## config.mk

```make
export PLATFORM = ihp-sg13g2
export DESIGN_NAME = mac_requant
export DESIGN_NICKNAME = d
export VERILOG_FILES = /design/src/rtl/mac_requant.sv
export SDC_FILE = /design/constraint.sdc
export NUM_CORES = 1
export LEC_CHECK = 0
export ABC_AREA = 0
export BUFFER_PORTS_ARGS = -buffer_cell sg13g2_buf_4
export CAP_MARGIN = 10
export CORE_MARGIN = 20
export CORE_UTILIZATION = 30
export CTS_BUF_LIST = sg13g2_buf_16
export DETAILED_ROUTE_END_ITERATION = 16
export PLACE_DENSITY = 0.47
export SETUP_SLACK_MARGIN = 0.5
export SLEW_MARGIN = 40
export SYNTH_ARGS = -nofsm -noshare
export SYNTH_HDL_FRONTEND = slang
export SYNTH_SLANG_ARGS = --single-unit
```

## constraint.sdc

```tcl
create_clock -name clk -period 2.76 [get_ports clk]
set_clock_uncertainty 0.2 [all_clocks]
set_input_delay 0 -clock clk [delete_from_list [all_inputs] [get_ports clk]]
set_output_delay 0 -clock clk [all_outputs]
set_load 0.02 [all_outputs]
```

## src/rtl/mac_requant.sv

```systemverilog
// mac_requant: accumulates signed partial sums over K passes, then bias, round-half-up,
// arithmetic shift, optional ReLU and int8 saturation behind a p stage and an output register.
module mac_requant #(
  parameter int CW = 16,
  parameter int AW = 24
) (
  input  logic                 clk,
  input  logic                 rst_n,
  input  logic signed [CW:0]   co_in,
  input  logic                 co_vld,
  input  logic                 co_last,
  output logic                 in_rdy,
  input  logic [4:0]           cfg_shift,
  input  logic signed [AW-1:0] cfg_bias,
  input  logic                 cfg_relu,
  output logic signed [7:0]    yo,
  output logic                 yo_sat,
  output logic                 yo_vld,
  input  logic                 yo_rdy
);
  logic signed [AW-1:0] r_acc, r_p_sum, w_ext, w_sum;
  logic                 r_open, r_p_vld, r_yo_vld, r_yo_sat;
  logic signed [7:0]    r_yo, w_yo;
  logic signed [AW+1:0] w_rnd, w_t, w_r, w_rr;
  logic                 w_acc, w_last, w_move, w_hi, w_lo;

  assign in_rdy = !r_p_vld || !r_yo_vld || yo_rdy;
  assign w_acc  = co_vld && in_rdy;
  assign w_last = w_acc && co_last;
  assign w_move = r_p_vld && (!r_yo_vld || yo_rdy);
  assign w_ext  = AW'(co_in);
  assign w_sum  = (r_open ? r_acc : '0) + w_ext;

  // Two guard bits keep p_sum + bias + rounding term exact before the shift.
  assign w_rnd = (cfg_shift == 5'd0) ? '0 : (AW+2)'(1) << (cfg_shift - 5'd1);
  assign w_t   = (AW+2)'(r_p_sum) + (AW+2)'(cfg_bias) + w_rnd;
  assign w_r   = w_t >>> cfg_shift;
  assign w_rr  = (cfg_relu && w_r[AW+1]) ? '0 : w_r;
  assign w_hi  = w_rr > (AW+2)'(127);
  assign w_lo  = w_rr < (AW+2)'(-128);
  assign w_yo  = w_hi ? 8'h7f : w_lo ? 8'h80 : w_rr[7:0];

  always_ff @(posedge clk or negedge rst_n) begin
    if (!rst_n) begin
      r_acc    <= '0;
      r_open   <= 1'b0;
      r_p_sum  <= '0;
      r_p_vld  <= 1'b0;
      r_yo     <= '0;
      r_yo_sat <= 1'b0;
      r_yo_vld <= 1'b0;
    end else begin
      if (w_acc) begin
        r_acc  <= co_last ? '0 : w_sum;
        r_open <= !co_last;
      end
      if (w_last) begin
        r_p_sum <= w_sum;
        r_p_vld <= 1'b1;
      end else if (w_move) begin
        r_p_vld <= 1'b0;
      end
      if (w_move) begin
        r_yo     <= w_yo;
        r_yo_sat <= w_hi || w_lo;
        r_yo_vld <= 1'b1;
      end else if (yo_rdy) begin
        r_yo_vld <= 1'b0;
      end
    end
  end

  assign yo     = r_yo;
  assign yo_sat = r_yo_sat;
  assign yo_vld = r_yo_vld;
endmodule

```

=== After elaboration in Yosys (flattened, before gate mapping) ===
Cells that the tools add are included.

* Flip-flop bits (word level): 60
* Bits in latches: 0
* Bits in writable memories: 0
* Bits in read-only memories: 0
* Output and inout bits: 11
* Word-level logic and storage cells: 39
* Memories kept: 0

* Add/subtract/negate cells: 4
* Multipliers: 0
* Divide/modulo/power cells: 0
* Order comparisons: 2
* Equality and inequality tests: 0
* Shift-type cells: 2
* Multiplexer cells: 10
* Bitwise logic cells: 0
* Reduce and logical (&&, ||, !) cells: 14

{| class="wikitable"
|+ Operators by type and width
! kind !! number
|-
| 26-bit two-way mux || 2
|-
| 24-bit two-way mux || 2
|-
| 25-bit by 26-bit adder with 26-bit output || 1
|-
| 26-bit by 8-bit greater-than comparator with 1-bit output (second input constant) || 1
|-
| 26-bit by 8-bit < comparator with 1-bit output (second input constant) || 1
|-
| 1-bit by 5-bit << shifter with 26-bit output (first input constant) || 1
|-
| 26-bit by 5-bit >>> shifter with 26-bit output || 1
|-
| 24-bit by 24-bit adder with 25-bit output || 1
|-
| 24-bit adder || 1
|-
| 8-bit two-way mux || 2
|-
| 5-bit logical NOT || 1
|-
| 5-bit by 1-bit subtractor with 5-bit output (second input constant) || 1
|-
| 1-bit logical AND || 4
|-
| 1-bit logical OR || 4
|-
| 1-bit two-way mux || 4
|-
| 2-bit nonzero test || 2
|-
| 1-bit logical NOT || 3
|}

=== Depth between registers and ports, before layout ===
Gate-level depths: netlist (run 1).

* Word-level depth: 10
* Depth in mapped cells: 28

=== Worst setup path before layout (run 1) ===
Ideal clock, no wire load.

* Path kind: in2reg
* Start point: in cfg_shift[2]
* End point: reg r_yo[0] (netlist: yo[0])
* Arrival: 2.735 ns
* Data required time: 2.439 ns
* Slack: -0.297 ns
* Stages on the path: 25
* Cell sequence: buf_8 -> nand2b_1 -> buf_4 -> nor3_2 -> a221oi_1 -> buf_2 -> xor2_1 -> nor4_2 -> nand2_1 -> buf_2 -> a221oi_1 -> buf_4 -> buf_16 -> or4_1 -> buf_4 -> nand4_1 -> xnor2_1 -> mux4_1 -> a21oi_1 -> a21o_1 -> nand4_1 -> nor4_2 -> buf_4 -> o21ai_1 -> a21oi_2

* Cells in the longest elaborated chain, start to end: 10
* Elaborated cells on any way between the ends: 12
* Those cells by class: add/sub (2); order compare (2); shift (2); mux (4); reduce/logical (2)

{| class="wikitable"
|+ RTL lines
! item !! line !! RTL
|-
| start: declaration || 13 || <nowiki>input logic [4:0] cfg_shift,</nowiki>
|-
| 5-bit by 1-bit subtractor with 5-bit output || 35 || <nowiki>assign w_rnd = (cfg_shift == 5'd0) ? '0 : (AW+2)'(1) << (cfg_shift - 5'd1);</nowiki>
|-
| 1-bit by 5-bit << shifter with 26-bit output || 35 ||
|-
| 26-bit two-way mux || 35 ||
|-
| 25-bit by 26-bit adder with 26-bit output || 36 || <nowiki>assign w_t = (AW+2)'(r_p_sum) + (AW+2)'(cfg_bias) + w_rnd;</nowiki>
|-
| 26-bit by 5-bit >>> shifter with 26-bit output (*) || 37 || <nowiki>assign w_r = w_t >>> cfg_shift;</nowiki>
|-
| 1-bit logical AND || 38 || <nowiki>assign w_rr = (cfg_relu && w_r[AW+1]) ? '0 : w_r;</nowiki>
|-
| 26-bit two-way mux (*) || 38 ||
|-
| 26-bit by 8-bit < comparator with 1-bit output || 40 || <nowiki>assign w_lo = w_rr < (AW+2)'(-128);</nowiki>
|-
| 8-bit two-way mux || 41 || <nowiki>assign w_yo = w_hi ? 8'h7f : w_lo ? 8'h80 : w_rr[7:0];</nowiki>
|-
| 8-bit two-way mux (*) || 41 ||
|-
| end signal: assignment || 64 || <nowiki>r_yo <= w_yo;</nowiki>
|-
| end: declaration || 23 || <nowiki>logic signed [7:0] r_yo, w_yo;</nowiki>
|}

Every way passes the cells marked *; elsewhere a longest branch is shown, timed or not.
A chain may end at the register's enable or synchronous reset.

=== Worst setup path in the final report (run 1) ===
* Start point: reg r_p_sum[0]
* End point: reg r_yo[0] (netlist: yo[0])

* Cells in the longest elaborated chain, start to end: 8
* Elaborated cells on any way between the ends: 9
* Those cells by class: add/sub (2); order compare (2); shift (1); mux (3); reduce/logical (1)

{| class="wikitable"
|+ RTL lines
! item !! line !! RTL
|-
| start: declaration || 21 || <nowiki>logic signed [AW-1:0] r_acc, r_p_sum, w_ext, w_sum;</nowiki>
|-
| start signal: assignment || 58 || <nowiki>r_p_sum <= w_sum;</nowiki>
|-
| 24-bit by 24-bit adder with 25-bit output (*) || 36 ||
|-
| 25-bit by 26-bit adder with 26-bit output (*) || 36 ||
|-
| 26-bit by 5-bit >>> shifter with 26-bit output (*) || 37 ||
|-
| 1-bit logical AND || 38 ||
|-
| 26-bit two-way mux (*) || 38 ||
|-
| 26-bit by 8-bit < comparator with 1-bit output || 40 ||
|-
| 8-bit two-way mux || 41 ||
|-
| 8-bit two-way mux (*) || 41 ||
|}

Marks and branches as above.

==> results of run 1 <==
## metrics by stage
step	TNS, ps	total power [mW]	instances	util [%]
global route	-17890	8.19	2417	40.3
floorplan	-2160	4.43	1778	-
finish	-11190	7.64	2417	40.3
global placement	-9740	5.95	2252	36.6
CTS	-6890	7.52	2386	39.7
detailed placement	-10620	5.98	2252	36.6
## worst paths after layout
path / cells past startpoint / endpoint / slack, ps / from
hold reg to reg: 1 / yo_vld / 100 / r_p_vld
min in group asynchronous: 2 / r_acc[8] / 140 / rst_n
hold / removal: 6 / r_acc[8] / 40 / co_in[8]
setup reg to reg: 39 / yo[0] / -840 / r_p_sum[0]
setup / recovery: 39 / yo[0] / -840 / r_p_sum[0]
max in group asynchronous: 5 / yo_vld / 1470 / rst_n
## synthesized netlist by cell type, drive strengths merged
library cell  instances  share of area, %
nand3b               10              0.63
buf                 268                12
nand2               179               6.5
and4                 13              0.94
nand3                69               3.1
mux4                  8               1.5
nor4                 28               1.7
mux2                 29               2.6
o21ai               180               8.1
inv                  55               1.5
nor3                 83               4.0
nor2                158               5.8
dfrbpq               60                15
a21oi               113               5.4
nand4                56               3.0
and2                 58               2.6
nor2b                17              0.76
or4                  11              0.79
a221oi               64               4.6
xnor2                94               6.8
xor2                 33               2.4
or3                  16               1.0
or2                  36               1.6
and3                 24               1.5
a21o                 34               2.1
nand2b               31               1.4
a22oi                51               2.7
## registers in the layout, summed over array words and instances, names as in the netlist
name / count
r_acc: 24
r_open: 1
r_p_sum: 24
r_p_vld: 1
yo: 8
yo_sat: 1
yo_vld: 1
## repair_timing
action / 4_1_cts / 5_1_grt
setup buffers: 93 / 31
hold buffers: 20 / 0
endpoints found under the setup margin: 35 / 45
pin swaps: 84 / 76
hold endpoints to repair: 50 / 0
resized for setup: 48 / 40
## tightest hold or removal path: stages
cell and delay [ps]:
buf_4 60, inv_1 60, xnor2_1 140, nor3_1 50, a21oi_1 50, o21ai_1 60
## placed cells by master, fill, tap and decap left out, types with 33 or more instances in the layout
master / instances
a21oi_1: 85
buf_2: 86
buf_4: 72
buf_1: 687
nand4_1: 56
dfrbpq_1: 56
a221oi_1: 64
o21ai_1: 180
inv_1: 58
a22oi_1: 51
and2_1: 55
nand2_1: 170
xnor2_1: 94
nor2_1: 144
nor3_1: 64
xor2_1: 33
nand3_1: 69
or2_1: 35
## layout make-up
class	count	area (um2)
Timing Repair Buffer	886	7650
Sequential cell	60	2950
Clock buffer	17	771
Clock inverter	4	21.8
Fill cell	4387	39200
Multi-Input combinational cell	1395	14800
Inverter	55	301
## power groups by stage
stage	registers [mW]	clock network [mW]	logic [mW]
floorplan	1.57	0	2.86
global placement	1.63	0	4.32
detailed placement	1.64	0	4.34
CTS	1.63	1.31	4.57
global route	1.66	1.35	5.18
finish	1.63	1.29	4.72
## logic make-up after synthesis
family,Yosys count,synth area share (%)
AO/OA/AOI/OAI,442,23.0
multiplexers,37,4.12
buffers and inverters,323,13.9
AND/OR/NAND/NOR,789,35.4
flip-flops,60,14.6
XOR/XNOR,127,9.13
## routing by layer
layer	vias to the layer above	part of all wire (%)	GRT usage, %
Metal1	7498	-	-
Metal2	6685	51	21.4
Metal3	530	44	13.9
Metal4	4	5.7	0.273
Metal5	-	0.049	0
==> results.yml, run 1 <==
hold_path:
  hold_path_class: "primary input to flip-flop"
power:
  sw_frac_of_total_pct: 40.0
  peakVddDrop_mv: 5.78
  switchingPower_mw: 3.05
  power.density_nw_per_um2: 288
  power.leakage_nw: 2560
  p_int_mw: 4.58
  clkPwrFrac_pct: 16.9
  combPwrFrac_pct: 61.8
  seq_power_share_pct: 21.3
final_layout:
  drive_above_1_share_pct: 12.2
  finalNetCount: 2467
  num_antenna_cells: 0
  area_delta_synth_final_pct: 31.2
  final_area_um2: 26500
global_route:
  grt_usage_pct: 8.70
  antenna_found_initial: 0
  grt_pass1_wl_um: 92400
  grt-ovfl-total: 0
  grt_pass1_vias: 14200
  grt_max_degree: 17
setup_path:
  startpoint_type: "flip-flop"
  path_delay_family: "buffers and inverters"
  crit_fanout: 3
  crit_required_ps: 2650
  max_stage_delay_ps: 210
  crit_type: "flip-flop to flip-flop"
  cpMaxStageDelayCell: "dfrbpq_2"
  end_kind: "flip-flop"
  crit_top_cell: "buf_1"
  cp_num_buf_inv: 28
  cp_data_arrival_time_ps: 3490
detailed_routing:
  wl_metal3_um: 26600
  vias_per_cell: 6.09
  firstDrtPassIters: 4
  post-route-drc-count: 0
  drt-metal2-wl_um: 31000
  ant_nets: 0
  routed-wl-metal4_um: 3510
  drt_iter0_markers: 880
  via_count: 14700
  totalWireLength_um: 61100
  wl_per_cell_um: 25.3
timing:
  final-setup-viol-count: 34
  worst_slew_pin_slew_ps: 356
  hold_viol: 0
  post-route-min-period_ps: 3600
  fmax_mhz: 278
  drv_fanout: 1
  finalCritPeriodShare_pct: 130
  slew_violations: 0
  rsz0062_at_grt: "true"
  relSlewSlack_pct: 85.8
  whs_ps: 43.3
  setup_ws_ps: -840
clocking:
  worstSkewPairLatency_ps: 220
  cts.sinks: 60
  cts_buffer_depth: 2
  cts_max_level: 4
  clkSlewWorstSetupHoldPaths_ps: 30
  cts_tree: "done"
  cts_root_buffer: "buf_16"
  numCtsBuffers: 17
placed_design:
  place_congestion: 0.502
  placed_area_um2: 24000
  port_buffers: 62
  dp_hpwl_um: 49900
  place_ws_ps: -864
die:
  start_util_pct: 30.7
  die_h_um: 299
  io_pins: 63
  die-area_um2: 89600
  die_w_um: 299
  rows: 67
  tap_cells: 0
  core_um2: 65600
yosys:
  synth_area_um2: 20200
  syn_inst: 1778
  syn_nets: 1830
  syn_area_per_cell_um2: 11.4
  yosysUniqueCellTypes: 40
  synth-seq-cells: 60
  yosysWarnings: 1
  yosysSeqAreaShare_pct: 14.6
status:
  failed_checks: "fanout limit, setup timing"
  status: "complete, but fails checks"
flow_run:
  drv_cap: 0
Power figures use the tool's default switching activity.
==> inputs of run 2 (changes only) <==
--- a/config.mk
+++ b/config.mk
@@ -13,6 +13,7 @@
 export CTS_BUF_LIST = sg13g2_buf_16
 export DETAILED_ROUTE_END_ITERATION = 16
 export PLACE_DENSITY = 0.47
+export RECOVER_POWER = 50
 export SETUP_SLACK_MARGIN = 0.5
 export SLEW_MARGIN = 40
 export SYNTH_ARGS = -nofsm -noshare
==> results.yml, run 2 (same netlist as run 1, synthesis figures left out) <==
status:
  status: "complete, but fails checks"
  failed_checks: "fanout limit, setup timing"
setup_path:
  cp_data_arrival_time_ps: 3500
  cpMaxStageDelayCell: "dfrbpq_2"
  crit_required_ps: 2660
  cp_num_buf_inv: 28
  crit_fanout: 3
  path_delay_family: "buffers and inverters"
  startpoint: "r_p_sum[0]"
  crit_top_cell: "buf_1"
  crit_type: "flip-flop to flip-flop"
  end_kind: "flip-flop"
  max_stage_delay_ps: 210
  startpoint_type: "flip-flop"
  reg2reg_from: "r_p_sum[0]"
power:
  sw_frac_of_total_pct: 40.2
  power.leakage_nw: 2570
  combPwrFrac_pct: 61.6
  switchingPower_mw: 3.05
  clkPwrFrac_pct: 17.0
  power.density_nw_per_um2: 288
  seq_power_share_pct: 21.4
  peakVddDrop_mv: 5.81
  p_int_mw: 4.54
die:
  rows: 67
  start_util_pct: 30.7
  die_h_um: 299
  io_pins: 63
  die_w_um: 299
  die-area_um2: 89600
  tap_cells: 0
  core_um2: 65600
clocking:
  worstSkewPairLatency_ps: 220
  cts_tree: "done"
  numCtsBuffers: 17
  cts_root_buffer: "buf_16"
  cts_buffer_depth: 2
  cts.sinks: 60
  clkSlewWorstSetupHoldPaths_ps: 30
  cts_max_level: 4
global_route:
  grt_usage_pct: 8.70
  grt_pass1_vias: 14200
  grt_pass1_wl_um: 92400
  grt-ovfl-total: 0
  antenna_found_initial: 0
  grt_max_degree: 17
placed_design:
  place_congestion: 0.502
  port_buffers: 62
  dp_hpwl_um: 49900
detailed_routing:
  totalWireLength_um: 61200
  ant_nets: 0
  drt_iter0_markers: 958
  firstDrtPassIters: 4
  vias_per_cell: 6.07
  post-route-drc-count: 0
  wl_per_cell_um: 25.3
  via_count: 14700
final_layout:
  num_antenna_cells: 0
  finalNetCount: 2467
  seqCellArea_um2: 2950
  fill_cells: 4398
  final_common_cell: "buf_1"
  final_cell_mix: "buf_1, o21ai_1, nand2_1"
  multiInputGateArea_um2: 14800
  area_delta_synth_final_pct: 30.8
  drive_above_1_share_pct: 11.7
timing:
  relSlewSlack_pct: 85.6
  slew_violations: 0
  setup_ws_ps: -842
  rsz0062_at_grt: "true"
  worst_slew_pin_slew_ps: 362
  post-route-min-period_ps: 3600
  hold_viol: 0
  finalCritPeriodShare_pct: 130
  final-setup-viol-count: 34
  whs_ps: 42.0
  fmax_mhz: 278
  fin_tns_setup_ps: -11160
  drv_fanout: 1
flow_run:
  drv_cap: 0
hold_path:
  hp-start: "co_in[8]"
  hold_path_class: "primary input to flip-flop"
## run 2: cell types whose count changed in the layout (fill, tap and decap cells not counted)
cell | previous run | this run
buf_4 | 72 | 59
buf_1 | 687 | 700
## run 2: through the flow
stage | area [um2] | worst slack (ps) | utilization, % | power [mW] | instances
5_1_grt | 26400 | -1010 | 40.2 | 8.15 | 2417
3_3_place_gp | 24000 | -830 | 36.6 | 5.95 | 2252
3_5_place_dp | 24000 | -864 | 36.6 | 5.98 | 2252
6_report | 26400 | -842 | 40.2 | 7.60 | 2417
2_1_floorplan | 20400 | -268 | - | 4.43 | 1778
4_1_cts | 26100 | -612 | 39.7 | 7.52 | 2386
## run 2: final timing paths
| check | end | slack (ps) | cells after the start |
|---|---|---|---|
| setup reg to reg | yo[0] | -840 | 39 |
| setup / recovery | yo[0] | -840 | 39 |
| hold reg to reg | yo_vld | 100 | 1 |
| min in group asynchronous | r_acc[8] | 160 | 2 |
| hold / removal | r_acc[8] | 40 | 6 |
| max in group asynchronous | yo_vld | 1430 | 5 |
## run 2: final cells by class
cell class	instances	share of cell area, %
Clock inverter	4	0.0825
Timing Repair Buffer	886	28.6
Sequential cell	60	11.2
Inverter	55	1.14
Clock buffer	17	2.92
Multi-Input combinational cell	1395	56.0
## run 2: per-layer routing
layer | wire length (um) | track usage, % | vias up | share of wire, %
Metal5 | 24 | 0 | - | 0.039
Metal4 | 3660 | 0.273 | 2 | 6.0
Metal3 | 26600 | 13.9 | 520 | 44
Metal2 | 30900 | 21.4 | 6649 | 50
Metal1 | - | - | 7498 | -
## run 2: power groups by stage
stage	logic (mW)	clock network, mW	registers [mW]
2_1_floorplan	2.86	0	1.57
3_3_place_gp	4.32	0	1.63
3_5_place_dp	4.34	0	1.64
4_1_cts	4.57	1.31	1.63
5_1_grt	5.14	1.35	1.65
6_report	4.68	1.29	1.62
## run 2: worst min-delay path, cell delays in order
cell,delay (ps)
buf_4,60
inv_1,60
xnor2_1,140
nor3_1,50
a21oi_1,50
o21ai_1,60
## run 2: repair_timing
action	CTS	global route
hold endpoints to repair	50	0
resized for setup	48	40
setup endpoints to repair	35	45
hold buffers	20	0
setup buffers	93	31
pin swaps	84	76
